$ cat config.mk
export PLATFORM = ihp-sg13g2
export DESIGN_NAME = shift_register_n
export DESIGN_NICKNAME = d
export VERILOG_FILES = /design/src/rtl/shift_register_pkg.sv /design/src/rtl/shift_register_n.sv
export SDC_FILE = /design/constraint.sdc
export NUM_CORES = 1
export LEC_CHECK = 0
export BUFFER_PORTS_ARGS = -buffer_cell sg13g2_buf_2
export CAP_MARGIN = 20
export CORE_AREA = 18 18 81 84
export CTS_BUF_LIST = sg13g2_buf_4 sg13g2_buf_8 sg13g2_buf_16
export CTS_CLUSTER_DIAMETER = 60
export DETAILED_ROUTE_END_ITERATION = 16
export DIE_AREA = 0 0 99 102
export PLACE_DENSITY_LB_ADDON = 0.1
export SKIP_CTS_REPAIR_TIMING = 1
export SYNTH_ARGS = -nofsm -noshare
export SYNTH_HDL_FRONTEND = slang
export SYNTH_SLANG_ARGS = --single-unit
export TNS_END_PERCENT = 10
$ cat constraint.sdc
create_clock -name clk -period 1.4 [get_ports clk]
set_input_delay 0 -clock clk [delete_from_list [all_inputs] [get_ports clk]]
set_output_delay 0 -clock clk [all_outputs]
set_load 0.005 [all_outputs]
$ cat src/rtl/shift_register_pkg.sv
// Shared types for the shift_register_n universal register / serialiser.
package shift_register_pkg;

  typedef enum logic [2:0] {
    MODE_HOLD  = 3'd0,
    MODE_LOAD  = 3'd1,
    MODE_SHL   = 3'd2,
    MODE_SHR   = 3'd3,
    MODE_ROL   = 3'd4,
    MODE_ROR   = 3'd5,
    MODE_CLEAR = 3'd6,
    MODE_RSVD  = 3'd7
  } mode_e;

  typedef enum logic {
    ST_IDLE  = 1'b0,
    ST_SHIFT = 1'b1
  } state_e;

endpackage

$ cat src/rtl/shift_register_n.sv
// WIDTH-bit universal register (hold/load/shift/rotate/clear) with a built-in
// serialiser that shifts a loaded word out on ser_out while capturing ser_in.
module shift_register_n
  import shift_register_pkg::*;
#(
  parameter int unsigned WIDTH     = 8,
  parameter bit          MSB_FIRST = 1'b1
) (
  input  logic             clk,
  input  logic             rst_n,
  input  logic             en,
  input  logic [2:0]       mode,
  input  logic [WIDTH-1:0] d,
  input  logic             ser_in,
  input  logic             start,
  output logic [WIDTH-1:0] q,
  output logic             ser_out,
  output logic             busy,
  output logic             done
);

  localparam int unsigned CW = $clog2(WIDTH + 1);

  state_e           state_q, state_d;
  logic [CW-1:0]    cnt_q,   cnt_d;
  logic [WIDTH-1:0] q_q,     q_d;
  logic             done_q,  done_d;

  function automatic logic [WIDTH-1:0] mode_next(
    input mode_e            m,
    input logic [WIDTH-1:0] cur,
    input logic [WIDTH-1:0] din,
    input logic             sin
  );
    logic [WIDTH-1:0] nxt;
    nxt = cur;
    case (m)
      MODE_LOAD:  nxt = din;
      MODE_SHL:   nxt = {cur[WIDTH-2:0], sin};
      MODE_SHR:   nxt = {sin, cur[WIDTH-1:1]};
      MODE_ROL:   nxt = {cur[WIDTH-2:0], cur[WIDTH-1]};
      MODE_ROR:   nxt = {cur[0], cur[WIDTH-1:1]};
      MODE_CLEAR: nxt = '0;
      default:    nxt = cur;
    endcase
    return nxt;
  endfunction

  always_comb begin
    state_d = state_q;
    cnt_d   = cnt_q;
    q_d     = q_q;
    done_d  = 1'b0;
    case (state_q)
      ST_IDLE: begin
        // start has priority over en/mode so a request is never lost
        if (start) begin
          q_d     = d;
          cnt_d   = '0;
          state_d = ST_SHIFT;
        end else if (en) begin
          q_d = mode_next(mode_e'(mode), q_q, d, ser_in);
        end
      end
      ST_SHIFT: begin
        if (en) begin
          q_d   = MSB_FIRST ? {q_q[WIDTH-2:0], ser_in} : {ser_in, q_q[WIDTH-1:1]};
          cnt_d = cnt_q + CW'(1);
          if (cnt_q == CW'(WIDTH - 1)) begin
            state_d = ST_IDLE;
            done_d  = 1'b1;
          end
        end
      end
      default: state_d = ST_IDLE;
    endcase
  end

  always_ff @(posedge clk or negedge rst_n) begin
    if (!rst_n) begin
      state_q <= ST_IDLE;
      cnt_q   <= '0;
      q_q     <= '0;
      done_q  <= 1'b0;
    end else begin
      state_q <= state_d;
      cnt_q   <= cnt_d;
      q_q     <= q_d;
      done_q  <= done_d;
    end
  end

  assign q       = q_q;
  assign ser_out = MSB_FIRST ? q_q[WIDTH-1] : q_q[0];
  assign busy    = (state_q == ST_SHIFT);
  assign done    = done_q;

endmodule
* Word-level counts from Yosys, hierarchy flattened
Cells that the tools add are included.
Cells by class: $add $sub $neg 1, mux-type cells 15, bitwise logic cells 1, reduce and logical (&&, ||, !) cells 2, equality and inequality tests 11
Operators with widths (number):
- $pmux 8 s6 | 1
- $mux 8 | 3
- $pmux 8 s2 | 1
- $eq 3x3->1 const B | 3
- $mux 4 | 2
- $ne 8x2->1 const B | 1
- $pmux 4 s2 | 1
- $eq 3x2->1 const B | 2
- $mux 1 | 6
- $add 4x1->4 const B | 1
- $eq 4x3->1 const B | 1
- $ne 2x2->1 const B | 2
- $eq 3x1->1 const B | 1
- $ne 3x3->1 const B | 1
- $reduce_and 3->1 | 1
- $pmux 1 s2 | 1
- $reduce_and 2->1 | 1
- $not 1->1 | 1
Storage, ports and cells: bits of input ports 16, output and inout bits 11, bits in registers 14, word-level logic and storage cells 34

* Logic depth before layout (Yosys ltp)
Gate-level depths: netlist (run 1).
depth in word-level cells 5, depth in mapped cells 7, mapped depth without buffers 5

* Least setup slack after synthesis (run 1)
OpenSTA, ideal clock, no wires.
kind register -> register, start register state_q, in the netlist busy, end register q_q[5], in the netlist q[5], clock period less this slack 0.967 ns, buffers on the path 2, required time 1.271 ns, arrival time 0.838 ns, path slack 0.433 ns, library setup time 0.129 ns, cell stages (with the launch flop) 8, cells stage by stage dfrbpq_1 > nor2_1 > nand2b_1 > and2_1 > buf_4 > buf_8 > a21oi_1 > a22oi_1
Between the ends: cells in the longest elaborated chain, start to end 3, elaborated cells on any way between the ends 6, classes of those cells eq/ne (3); mux (1); bitwise (1); reduce/logical (1)
RTL lines:
- from (decl) | line shift_register_n.sv:24 | state_e state_q, state_d;
- from (signal assigned) | line shift_register_n.sv:86 | state_q <= state_d;
- $not 1->1
- $ne 8x2->1 (no source line) or $ne 3x3->1 (tied branches)
- $reduce_and 3->1 (no source line)
- to (signal assigned) | line shift_register_n.sv:88 | q_q <= q_d;
- to (decl) | line shift_register_n.sv:26 | logic [WIDTH-1:0] q_q, q_d;
Several ways; a longest one is shown, not always the timed one. A chain may end at the register's enable or synchronous reset.

* Worst setup path after layout (run 1)
start register state_q, in the netlist busy, end register q_q[3], in the netlist q[3]
Same word-level chain as after synthesis.

==> results of run 1 <==
[Yosys cell counts]
| library cell | count | area share |
|---|---|---|
| a21oi_1 | 11 | 0.068 |
| a221oi_1 | 1 | 0.0099 |
| a22oi_1 | 14 | 0.10 |
| and2_1 | 3 | 0.019 |
| buf_1 | 2 | 0.0099 |
| buf_4 | 1 | 0.0099 |
| buf_8 | 1 | 0.016 |
| dfrbpq_1 | 14 | 0.47 |
| inv_1 | 9 | 0.033 |
| mux2_1 | 1 | 0.012 |
| nand2_1 | 6 | 0.030 |
| nand2b_1 | 5 | 0.031 |
| nand3_1 | 5 | 0.031 |
| nand3b_1 | 1 | 0.0086 |
| nand4_1 | 1 | 0.0074 |
| nor2_1 | 2 | 0.0099 |
| nor2_2 | 1 | 0.0074 |
| nor2b_2 | 2 | 0.017 |
| nor3_1 | 3 | 0.019 |
| nor4_1 | 1 | 0.0074 |
| o21ai_1 | 8 | 0.049 |
| or2_2 | 2 | 0.015 |
| or3_2 | 1 | 0.0099 |
| xnor2_1 | 1 | 0.0099 |
[state kept, by name, summed over array words and instances, names as in the netlist]
name and flops:
cnt_q 4, done 1, q 8, busy 1
[cells in the final DEF (no fill, tap or decap), types with 2 or more instances in the layout]
master / n
nand2b_1: 5
o21ai_1: 8
nor2b_2: 2
nor3_1: 3
nand2_1: 6
inv_1: 9
a22oi_1: 14
buf_4: 3
buf_1: 4
and2_1: 3
a21oi_1: 11
buf_2: 26
or2_2: 2
nand3_1: 5
dfrbpq_1: 14
nor2_1: 2
[worst min-delay path, stage by stage]
cell and delay, ns:
buf_2 0.06, a21oi_1 0.06, a22oi_1 0.05
[routing by layer]
metal	wire (um)	vias to the layer above	track usage
Metal2	1778	336	0.1152
Metal5	0	-	0
Metal1	-	413	-
Metal3	1255	8	0.06466
Metal4	46	0	0
[cells by family after synthesis]
group	share of synthesized area
multiplexers	0.01235
buffers and inverters	0.06916
XOR/XNOR	0.009880
AND/OR/NAND/NOR	0.2112
flip-flops	0.4668
AO/OA/AOI/OAI	0.2306
[through the flow]
stage	hold slack, ns	std cells
after floorplan	0.09701	96
final	0.03066	125
after detailed placement	0.2190	122
after CTS	0.02877	125
after global placement	0.2222	122
after global routing	0.03679	125
[how the worst max path moves through the flow]
stage | end | from | cells after the start | slack (ns)
floorplan | q[5] | busy | 7 | 0.43
global placement | q[7] | busy | 6 | 0.36
detailed placement | q[3] | busy | 5 | 0.33
CTS | q[3] | busy | 5 | 0.30
global route | q[0] | busy | 6 | 0.20
finish | q[3] | busy | 5 | 0.31
[power by group through the flow]
stage | clock (mW) | combinational [mW] | sequential, mW
after global routing | 0.180 | 0.378 | 0.866
after detailed placement | 0 | 0.336 | 0.852
after global placement | 0 | 0.334 | 0.848
final | 0.163 | 0.333 | 0.845
after floorplan | 0 | 0.195 | 0.830
after CTS | 0.166 | 0.338 | 0.847
[layout make-up]
type,count,area (um2)
flip-flops and latches,14,685.8
fillers,270,2284
clock buffers,3,43.55
repair buffers,30,264.9
multi-input cells,69,682.2
inverters,9,48.99
==> flow_summary_export.csv, run 1 <==
group,metric,value,unit
clock_network,htreeDepth,1,
power_and_ir_drop,clkPwrFrac,0.121,
placement,place_area,1682,um2
power_and_ir_drop,peakVddDrop,5.197,mV
die,nWellTaps,0,
sta,hold_viol_final,0,
worst_setup_path,rr_startpoint,"busy",
yosys,yosys_warnings,1,
die,die-area,10100,um2
sta,drv_fanout,0,
worst_setup_path,path_class,"flop to flop",
grt,grt_max_degree,9,
sta,final_max_slew_viol_count,0,
grt,grt_pass1_vias,816,
worst_setup_path,cp_common_cell,"a22oi_1",
final_layout,design_area,1725,um2
worst_setup_path,critPathLaunchType,"flop",
worst_hold_path,hold_start,"d[7]",
sta,clock.fmax,0.9213,GHz
die,die_h,102,um
clock_network,root_buffer,"buf_4",
placement,place_ws,0.3262,ns
die,start_util,0.3665,
sta,setup_tns,0,ns
clock_network,insertion_delay,0.18,ns
power_and_ir_drop,pwr-share-seq,0.631,
sta,fin_crit_sh,0.7753,
grt,overflow,0,
route,drtIter0Drc,35,
grt,antenna_found_initial,0,
power_and_ir_drop,p_sw_frac,0.2602,
grt,grt_usage,0.04370,
job,cap_violations,0,
clock_network,clk_transition_reported_paths,0.05,ns
worst_setup_path,arrival,1.13,ns
yosys,ys_types,24,
grt,grt_pass1_wl,4903,um
route,drc,0,
yosys,mappedNetlistArea,1470,um2
worst_setup_path,r2r_end,"q[3]",
route,first_pass_iters,4,
worst_setup_path,reg2reg_depth,5,
power_and_ir_drop,p_per_area,777.0,nW/um2
route,postRouteAntennaNets,0,
sta,clock_skew,0.003081,ns
sta,slew_headroom,0.8578,
yosys,ys_seq_area_frac,0.4668,
worst_setup_path,max_stage_delay,0.31,ns
yosys,synth_nets,112,
route,wl,3080,um
worst_setup_path,cpLargestDelayFamily,"simple AND/OR/NAND/NOR gates",
clock_network,cts_buffers,3,
clock_network,cts_tree,"built",
worst_hold_path,hold_path_end,"q[7]",
final_layout,syn2layout_area_growth,17.41,%
sta,report.final.setup_viol,0,
final_layout,num_antenna_cells,0,
route,vias,757,
route,routed_via_density,6.056,
sta,fin_ws,0.3145,ns
worst_setup_path,path_max_fanout,6,
sta,period_needed,1.085,ns
worst_setup_path,end_kind,"flop",
sta,grt_setup_unrepaired,"no",
power_and_ir_drop,power_leakage,147.1,nW
worst_setup_path,worstPathRequired,1.45,ns
die,die_w,99,um
power_and_ir_drop,intPower,991.8,uW
placement,dp_hpwl,2427,um
clock_network,clock_sinks,14,
clock_network,ctsLongestPathBuffers,2,
power_and_ir_drop,total_power,1.341,mW
power_and_ir_drop,p_comb_frac,0.248,
route,wl_per_cell,24.64,um
worst_hold_path,holdPathStages,3,
worst_setup_path,crit_slowest_cell,"nor3_1",
worst_setup_path,worst-path-buf-inv,1,
worst_setup_path,regToRegSetupSlack,0.31,ns
yosys,synth_seq_cells,14,
yosys,synthCells,96,
die,io_pins,27,
yosys,syn_avg_cell_area,15.31,um2
worst_setup_path,crit_chain,"inv_1 -> nand2_1 -> nor3_1 -> a22oi_1 -> a22oi_1",
die,fp-row-count,17,
placement,io_buffers,26,
final_layout,final_core_util,0.4303,
placement,gp_congestion,0.4750,
status,status,"complete, no violations",
die,coreArea,4010,um2
final_layout,nNetsFinal,143,
power_and_ir_drop,power_switching,348.8,uW
worst_hold_path,worstHoldPathType,"input pin to flop",
sta,worst_slew_pin_slew,0.3566,ns
final_layout,drive_above_1_share,0.2800,
Note: power is estimated with default switching activity, not from simulation.
==> run 2: changes to the inputs <==
- clock period: 1.4 -> 0.9 ns (I/O delays scaled with it)
==> flow_summary_export.csv, run 2 (synthesized netlist as in run 1, its figures left out) <==
group,metric,value,unit
status,status,"complete, no violations",
route,route.metal3.wl,1258,um
die,die_h,102,um
route,first_pass_iters,4,
final_layout,design_area,1847,um2
final_layout,final_cells,135,
route,wl_metal2,1821,um
worst_hold_path,worstHoldPathType,"input pin to flop",
worst_setup_path,worstPathRequired,0.95,ns
power_and_ir_drop,clkPwrFrac,0.118,
sta,slew_headroom,0.9304,
route,drc,0,
power_and_ir_drop,p_per_area,1147,nW/um2
clock_network,htreeDepth,1,
sta,setup_tns,0,ns
die,nWellTaps,0,
sta,period_needed,0.8395,ns
route,postRouteAntennaNets,0,
clock_network,ctsLongestPathBuffers,2,
die,coreArea,4010,um2
clock_network,clk_transition_reported_paths,0.05,ns
die,start_util,0.3665,
worst_hold_path,hold_start,"d[7]",
route,drtIter0Drc,62,
grt,grt_pass1_vias,819,
clock_network,cts_tree,"built",
sta,fin_ws,0.06055,ns
clock_network,root_buffer,"buf_4",
worst_setup_path,rr_startpoint,"busy",
power_and_ir_drop,peakVddDrop,6.861,mV
final_layout,final_core_util,0.4606,
route,wl,3098,um
sta,report.final.setup_viol,0,
worst_hold_path,holdPathStages,3,
worst_setup_path,path_max_fanout,5,
final_layout,seq_area,687.7,um2
route,vias,783,
final_layout,final_common_cell,"buf_2",
power_and_ir_drop,pwr-share-seq,0.620,
route,wl_per_cell,22.95,um
power_and_ir_drop,p_sw_frac,0.2569,
sta,grt_setup_unrepaired,"yes",
sta,drv_fanout,0,
final_layout,largest_register_ffs,8,
sta,fin_crit_sh,0.9327,
worst_setup_path,arrival,0.89,ns
grt,grt_max_degree,9,
grt,antenna_found_initial,0,
route,wl_metal4,18,um
power_and_ir_drop,total_power,2.120,mW
power_and_ir_drop,p_comb_frac,0.262,
power_and_ir_drop,intPower,1.575,mW
job,cap_violations,0,
placement,dp_hpwl,2528,um
sta,final_max_slew_viol_count,0,
placement,place_ws,-0.01462,ns
worst_setup_path,end_kind,"flop",
worst_setup_path,startpoint,"busy",
die,die_w,99,um
sta,hold_viol_final,0,
clock_network,cts_buffers,3,
grt,overflow,0,
final_layout,num_antenna_cells,0,
final_layout,fill_cells,274,
route,routed_via_density,5.800,
final_layout,nNetsFinal,153,
worst_setup_path,regToRegSetupSlack,0.06,ns
worst_setup_path,critPathLaunchType,"flop",
die,die-area,10100,um2
worst_setup_path,path_class,"flop to flop",
power_and_ir_drop,power_leakage,138.6,nW
grt,grt_pass1_wl,5090,um
clock_network,clock_sinks,14,
final_layout,syn2layout_area_growth,25.68,%
sta,clock_skew,0.001605,ns
worst_setup_path,reg2reg_depth,6,
final_layout,mostFrequentLayoutCells,"buf_2 (28), a22oi_1 (14), dfrbpq_1 (13)",
sta,whs,0.03142,ns
worst_hold_path,hold_path_end,"q[7]",
worst_setup_path,r2r_end,"q[7]",
placement,gp_congestion,0.4719,
placement,place_area,1764,um2
grt,grt_usage,0.04568,
final_layout,drive_above_1_share,0.3333,
die,io_pins,27,
die,fp-row-count,17,
sta,clock.fmax,1.191,GHz
final_layout,multi_input_area,704.0,um2
placement,io_buffers,26,
clock_network,insertion_delay,0.17,ns
power_and_ir_drop,power_switching,544.5,uW
placement,dp_cells,131,
sta,worst_slew_pin_slew,0.1746,ns
==> run 2: how the worst max path moves through the flow <==
| stage | to | slack [ns] | cells past startpoint |
|---|---|---|---|
| floorplan | q[5] | -0.02 | 7 |
| global placement | q[1] | 0.04 | 5 |
| detailed placement | q[4] | -0.01 | 5 |
| CTS | q[3] | -0.03 | 5 |
| global route | q[1] | -0.001 | 6 |
| finish | q[7] | 0.06 | 6 |
==> run 2: cell type report <==
type                       instances  share of cell area
timing repair buffer              40              0.1935
multi-input combinational         69              0.3811
inverter                           9             0.02947
sequential                        14              0.3723
clock buffer                       3             0.02358
==> run 2: worst max-delay path, cell delays in order (launching register included) <==
cell      delay [ns]
dfrbpq_2        0.21
nor2_2          0.06
nand2b_1        0.08
and2_2          0.14
buf_2           0.11
a21oi_1         0.04
a22oi_1         0.07
==> run 2: power groups by stage <==
stage	sequential (mW)	clock [mW]	combinational [mW]
floorplan	1.29	0	0.305
global placement	1.32	0	0.542
finish	1.31	0.250	0.556
detailed placement	1.32	0	0.545
CTS	1.31	0.262	0.551
global route	1.35	0.283	0.637
==> run 2: routing by layer <==
| layer | global-route usage | vias to the layer above | part of all wire |
|---|---|---|---|
| Metal4 | 0 | 0 | 0.0058 |
| Metal5 | 0 | - | 0 |
| Metal2 | 0.1199 | 341 | 0.59 |
| Metal3 | 0.06800 | 6 | 0.41 |
| Metal1 | - | 436 | - |
==> run 3: changes to the inputs <==
- CORE_AREA: 18 18 81 84 -> 35 35 98 101
- DIE_AREA: 0 0 99 102 -> 0 0 133 136
==> flow_summary_export.csv, run 3 (synthesized netlist as in run 1, its figures left out) <==
group,metric,value,unit
clock_network,htreeDepth,1,
sta,clock.fmax,1.182,GHz
placement,place_ws,0.01134,ns
grt,grt_pass1_wl,5457,um
final_layout,drive_above_1_share,0.3511,
sta,fin_ws,0.05413,ns
clock_network,clk_transition_reported_paths,0.05,ns
die,die_h,136,um
placement,gp_congestion,0.5117,
final_layout,mostFrequentLayoutCells,"buf_2 (30), a22oi_1 (14), dfrbpq_1 (13)",
route,wl,3607,um
worst_setup_path,critPathLaunchType,"flop",
final_layout,largest_register_ffs,8,
route,first_pass_iters,4,
worst_setup_path,worstPathRequired,0.95,ns
clock_network,cts_buffers,3,
grt,grt_max_degree,9,
route,wl_metal2,1801,um
die,nWellTaps,0,
status,status,"complete, no violations",
power_and_ir_drop,total_power,2.131,mW
sta,worst_slew_pin_slew,0.1985,ns
power_and_ir_drop,p_per_area,1172,nW/um2
grt,use_metal3,0.04710,
sta,slew_headroom,0.9208,
grt,overflow,0,
grt,grt_usage,0.02706,
clock_network,cts_tree,"built",
worst_hold_path,worstHoldPathType,"input pin to flop",
sta,setup_tns,0,ns
die,coreArea,3803,um2
die,io_pins,27,
route,postRouteAntennaNets,0,
sta,final_max_slew_viol_count,0,
clock_network,ctsLongestPathBuffers,2,
sta,clock_skew,0.0004894,ns
grt,use_metal4,0,
grt,grt_util_metal2,0.06288,
clock_network,clock_sinks,14,
die,start_util,0.3865,
power_and_ir_drop,peakVddDrop,9.553,mV
sta,fin_crit_sh,0.9399,
grt,busiest_layer,"Metal2",
die,die_w,133,um
job,cap_violations,0,
clock_network,insertion_delay,0.17,ns
route,wl_per_cell,27.53,um
route,drc,0,
route,route.metal3.wl,1758,um
route,drtIter0Drc,35,
sta,period_needed,0.8459,ns
worst_setup_path,path_max_fanout,4,
final_layout,final_common_cell,"buf_2",
clock_network,root_buffer,"buf_4",
sta,drv_fanout,0,
sta,report.final.setup_viol,0,
sta,grt_setup_unrepaired,"yes",
final_layout,final_core_util,0.4781,
worst_setup_path,arrival,0.90,ns
route,vias,785,
sta,hold_viol_final,0,
final_layout,num_antenna_cells,0,
placement,io_buffers,26,
die,die-area,18090,um2
route,wl_metal4,47,um
route,routed_via_density,5.992,
placement,dp_hpwl,2964,um
die,fp-row-count,16,
final_layout,nNetsFinal,149,
worst_setup_path,end_kind,"flop",
worst_setup_path,path_class,"flop to flop",
final_layout,syn2layout_area_growth,23.70,%
power_and_ir_drop,power_leakage,130.9,nW
grt,grt_pass1_vias,851,
grt,antenna_found_initial,0,
==> run 3: changes by cell type in the layout (fill, tap and decap cells not counted), sizes merged <==
cell,previous run,this run
buf,43,39
==> run 3: final timing paths <==
kind | endpoint | from | slack (ns) | cells after the start
max | q[0] | busy | 0.05 | 6
min | q[7] | d[7] | 0.03 | 3
max reg2reg | q[0] | busy | 0.05 | 6
min reg2reg | done | cnt_q[3] | 0.31 | 1
max in group asynchronous | q[0] | rst_n | 0.63 | 2
min in group asynchronous | q[6] | rst_n | 0.07 | 1
==> run 3: cell type report <==
type	count	area, um2
fill	246	1985
multi-input combinational	69	704.0
clock buffer	3	43.55
sequential	14	687.7
inverter	9	50.80
timing repair buffer	36	332.0
==> run 3: layer usage <==
layer,vias up,share of wire
Metal5,-,0
Metal4,0,0.013
Metal1,426,-
Metal3,14,0.49
Metal2,345,0.50
==> run 3: through the flow <==
stage,area (um2),instances,hold slack (ns)
after CTS,1793,131,0.02664
after detailed placement,1749,128,0.2162
after global routing,1818,131,0.04066
after global placement,1749,128,0.2191
after floorplan,1481,96,0.09701
final,1818,131,0.03063
==> run 3: worst max-delay path, stage by stage (launching register included) <==
cell,delay [ns]
dfrbpq_2,0.21
nor2_2,0.06
nand2b_1,0.08
and2_1,0.14
buf_2,0.12
a21oi_1,0.04
a22oi_1,0.08
==> run 3: power breakdown <==
group / switching [mW] / internal (mW)
registers: 0.162 / 1.16
logic: 0.271 / 0.293
clock network: 0.126 / 0.123
total: 0.558 / 1.57
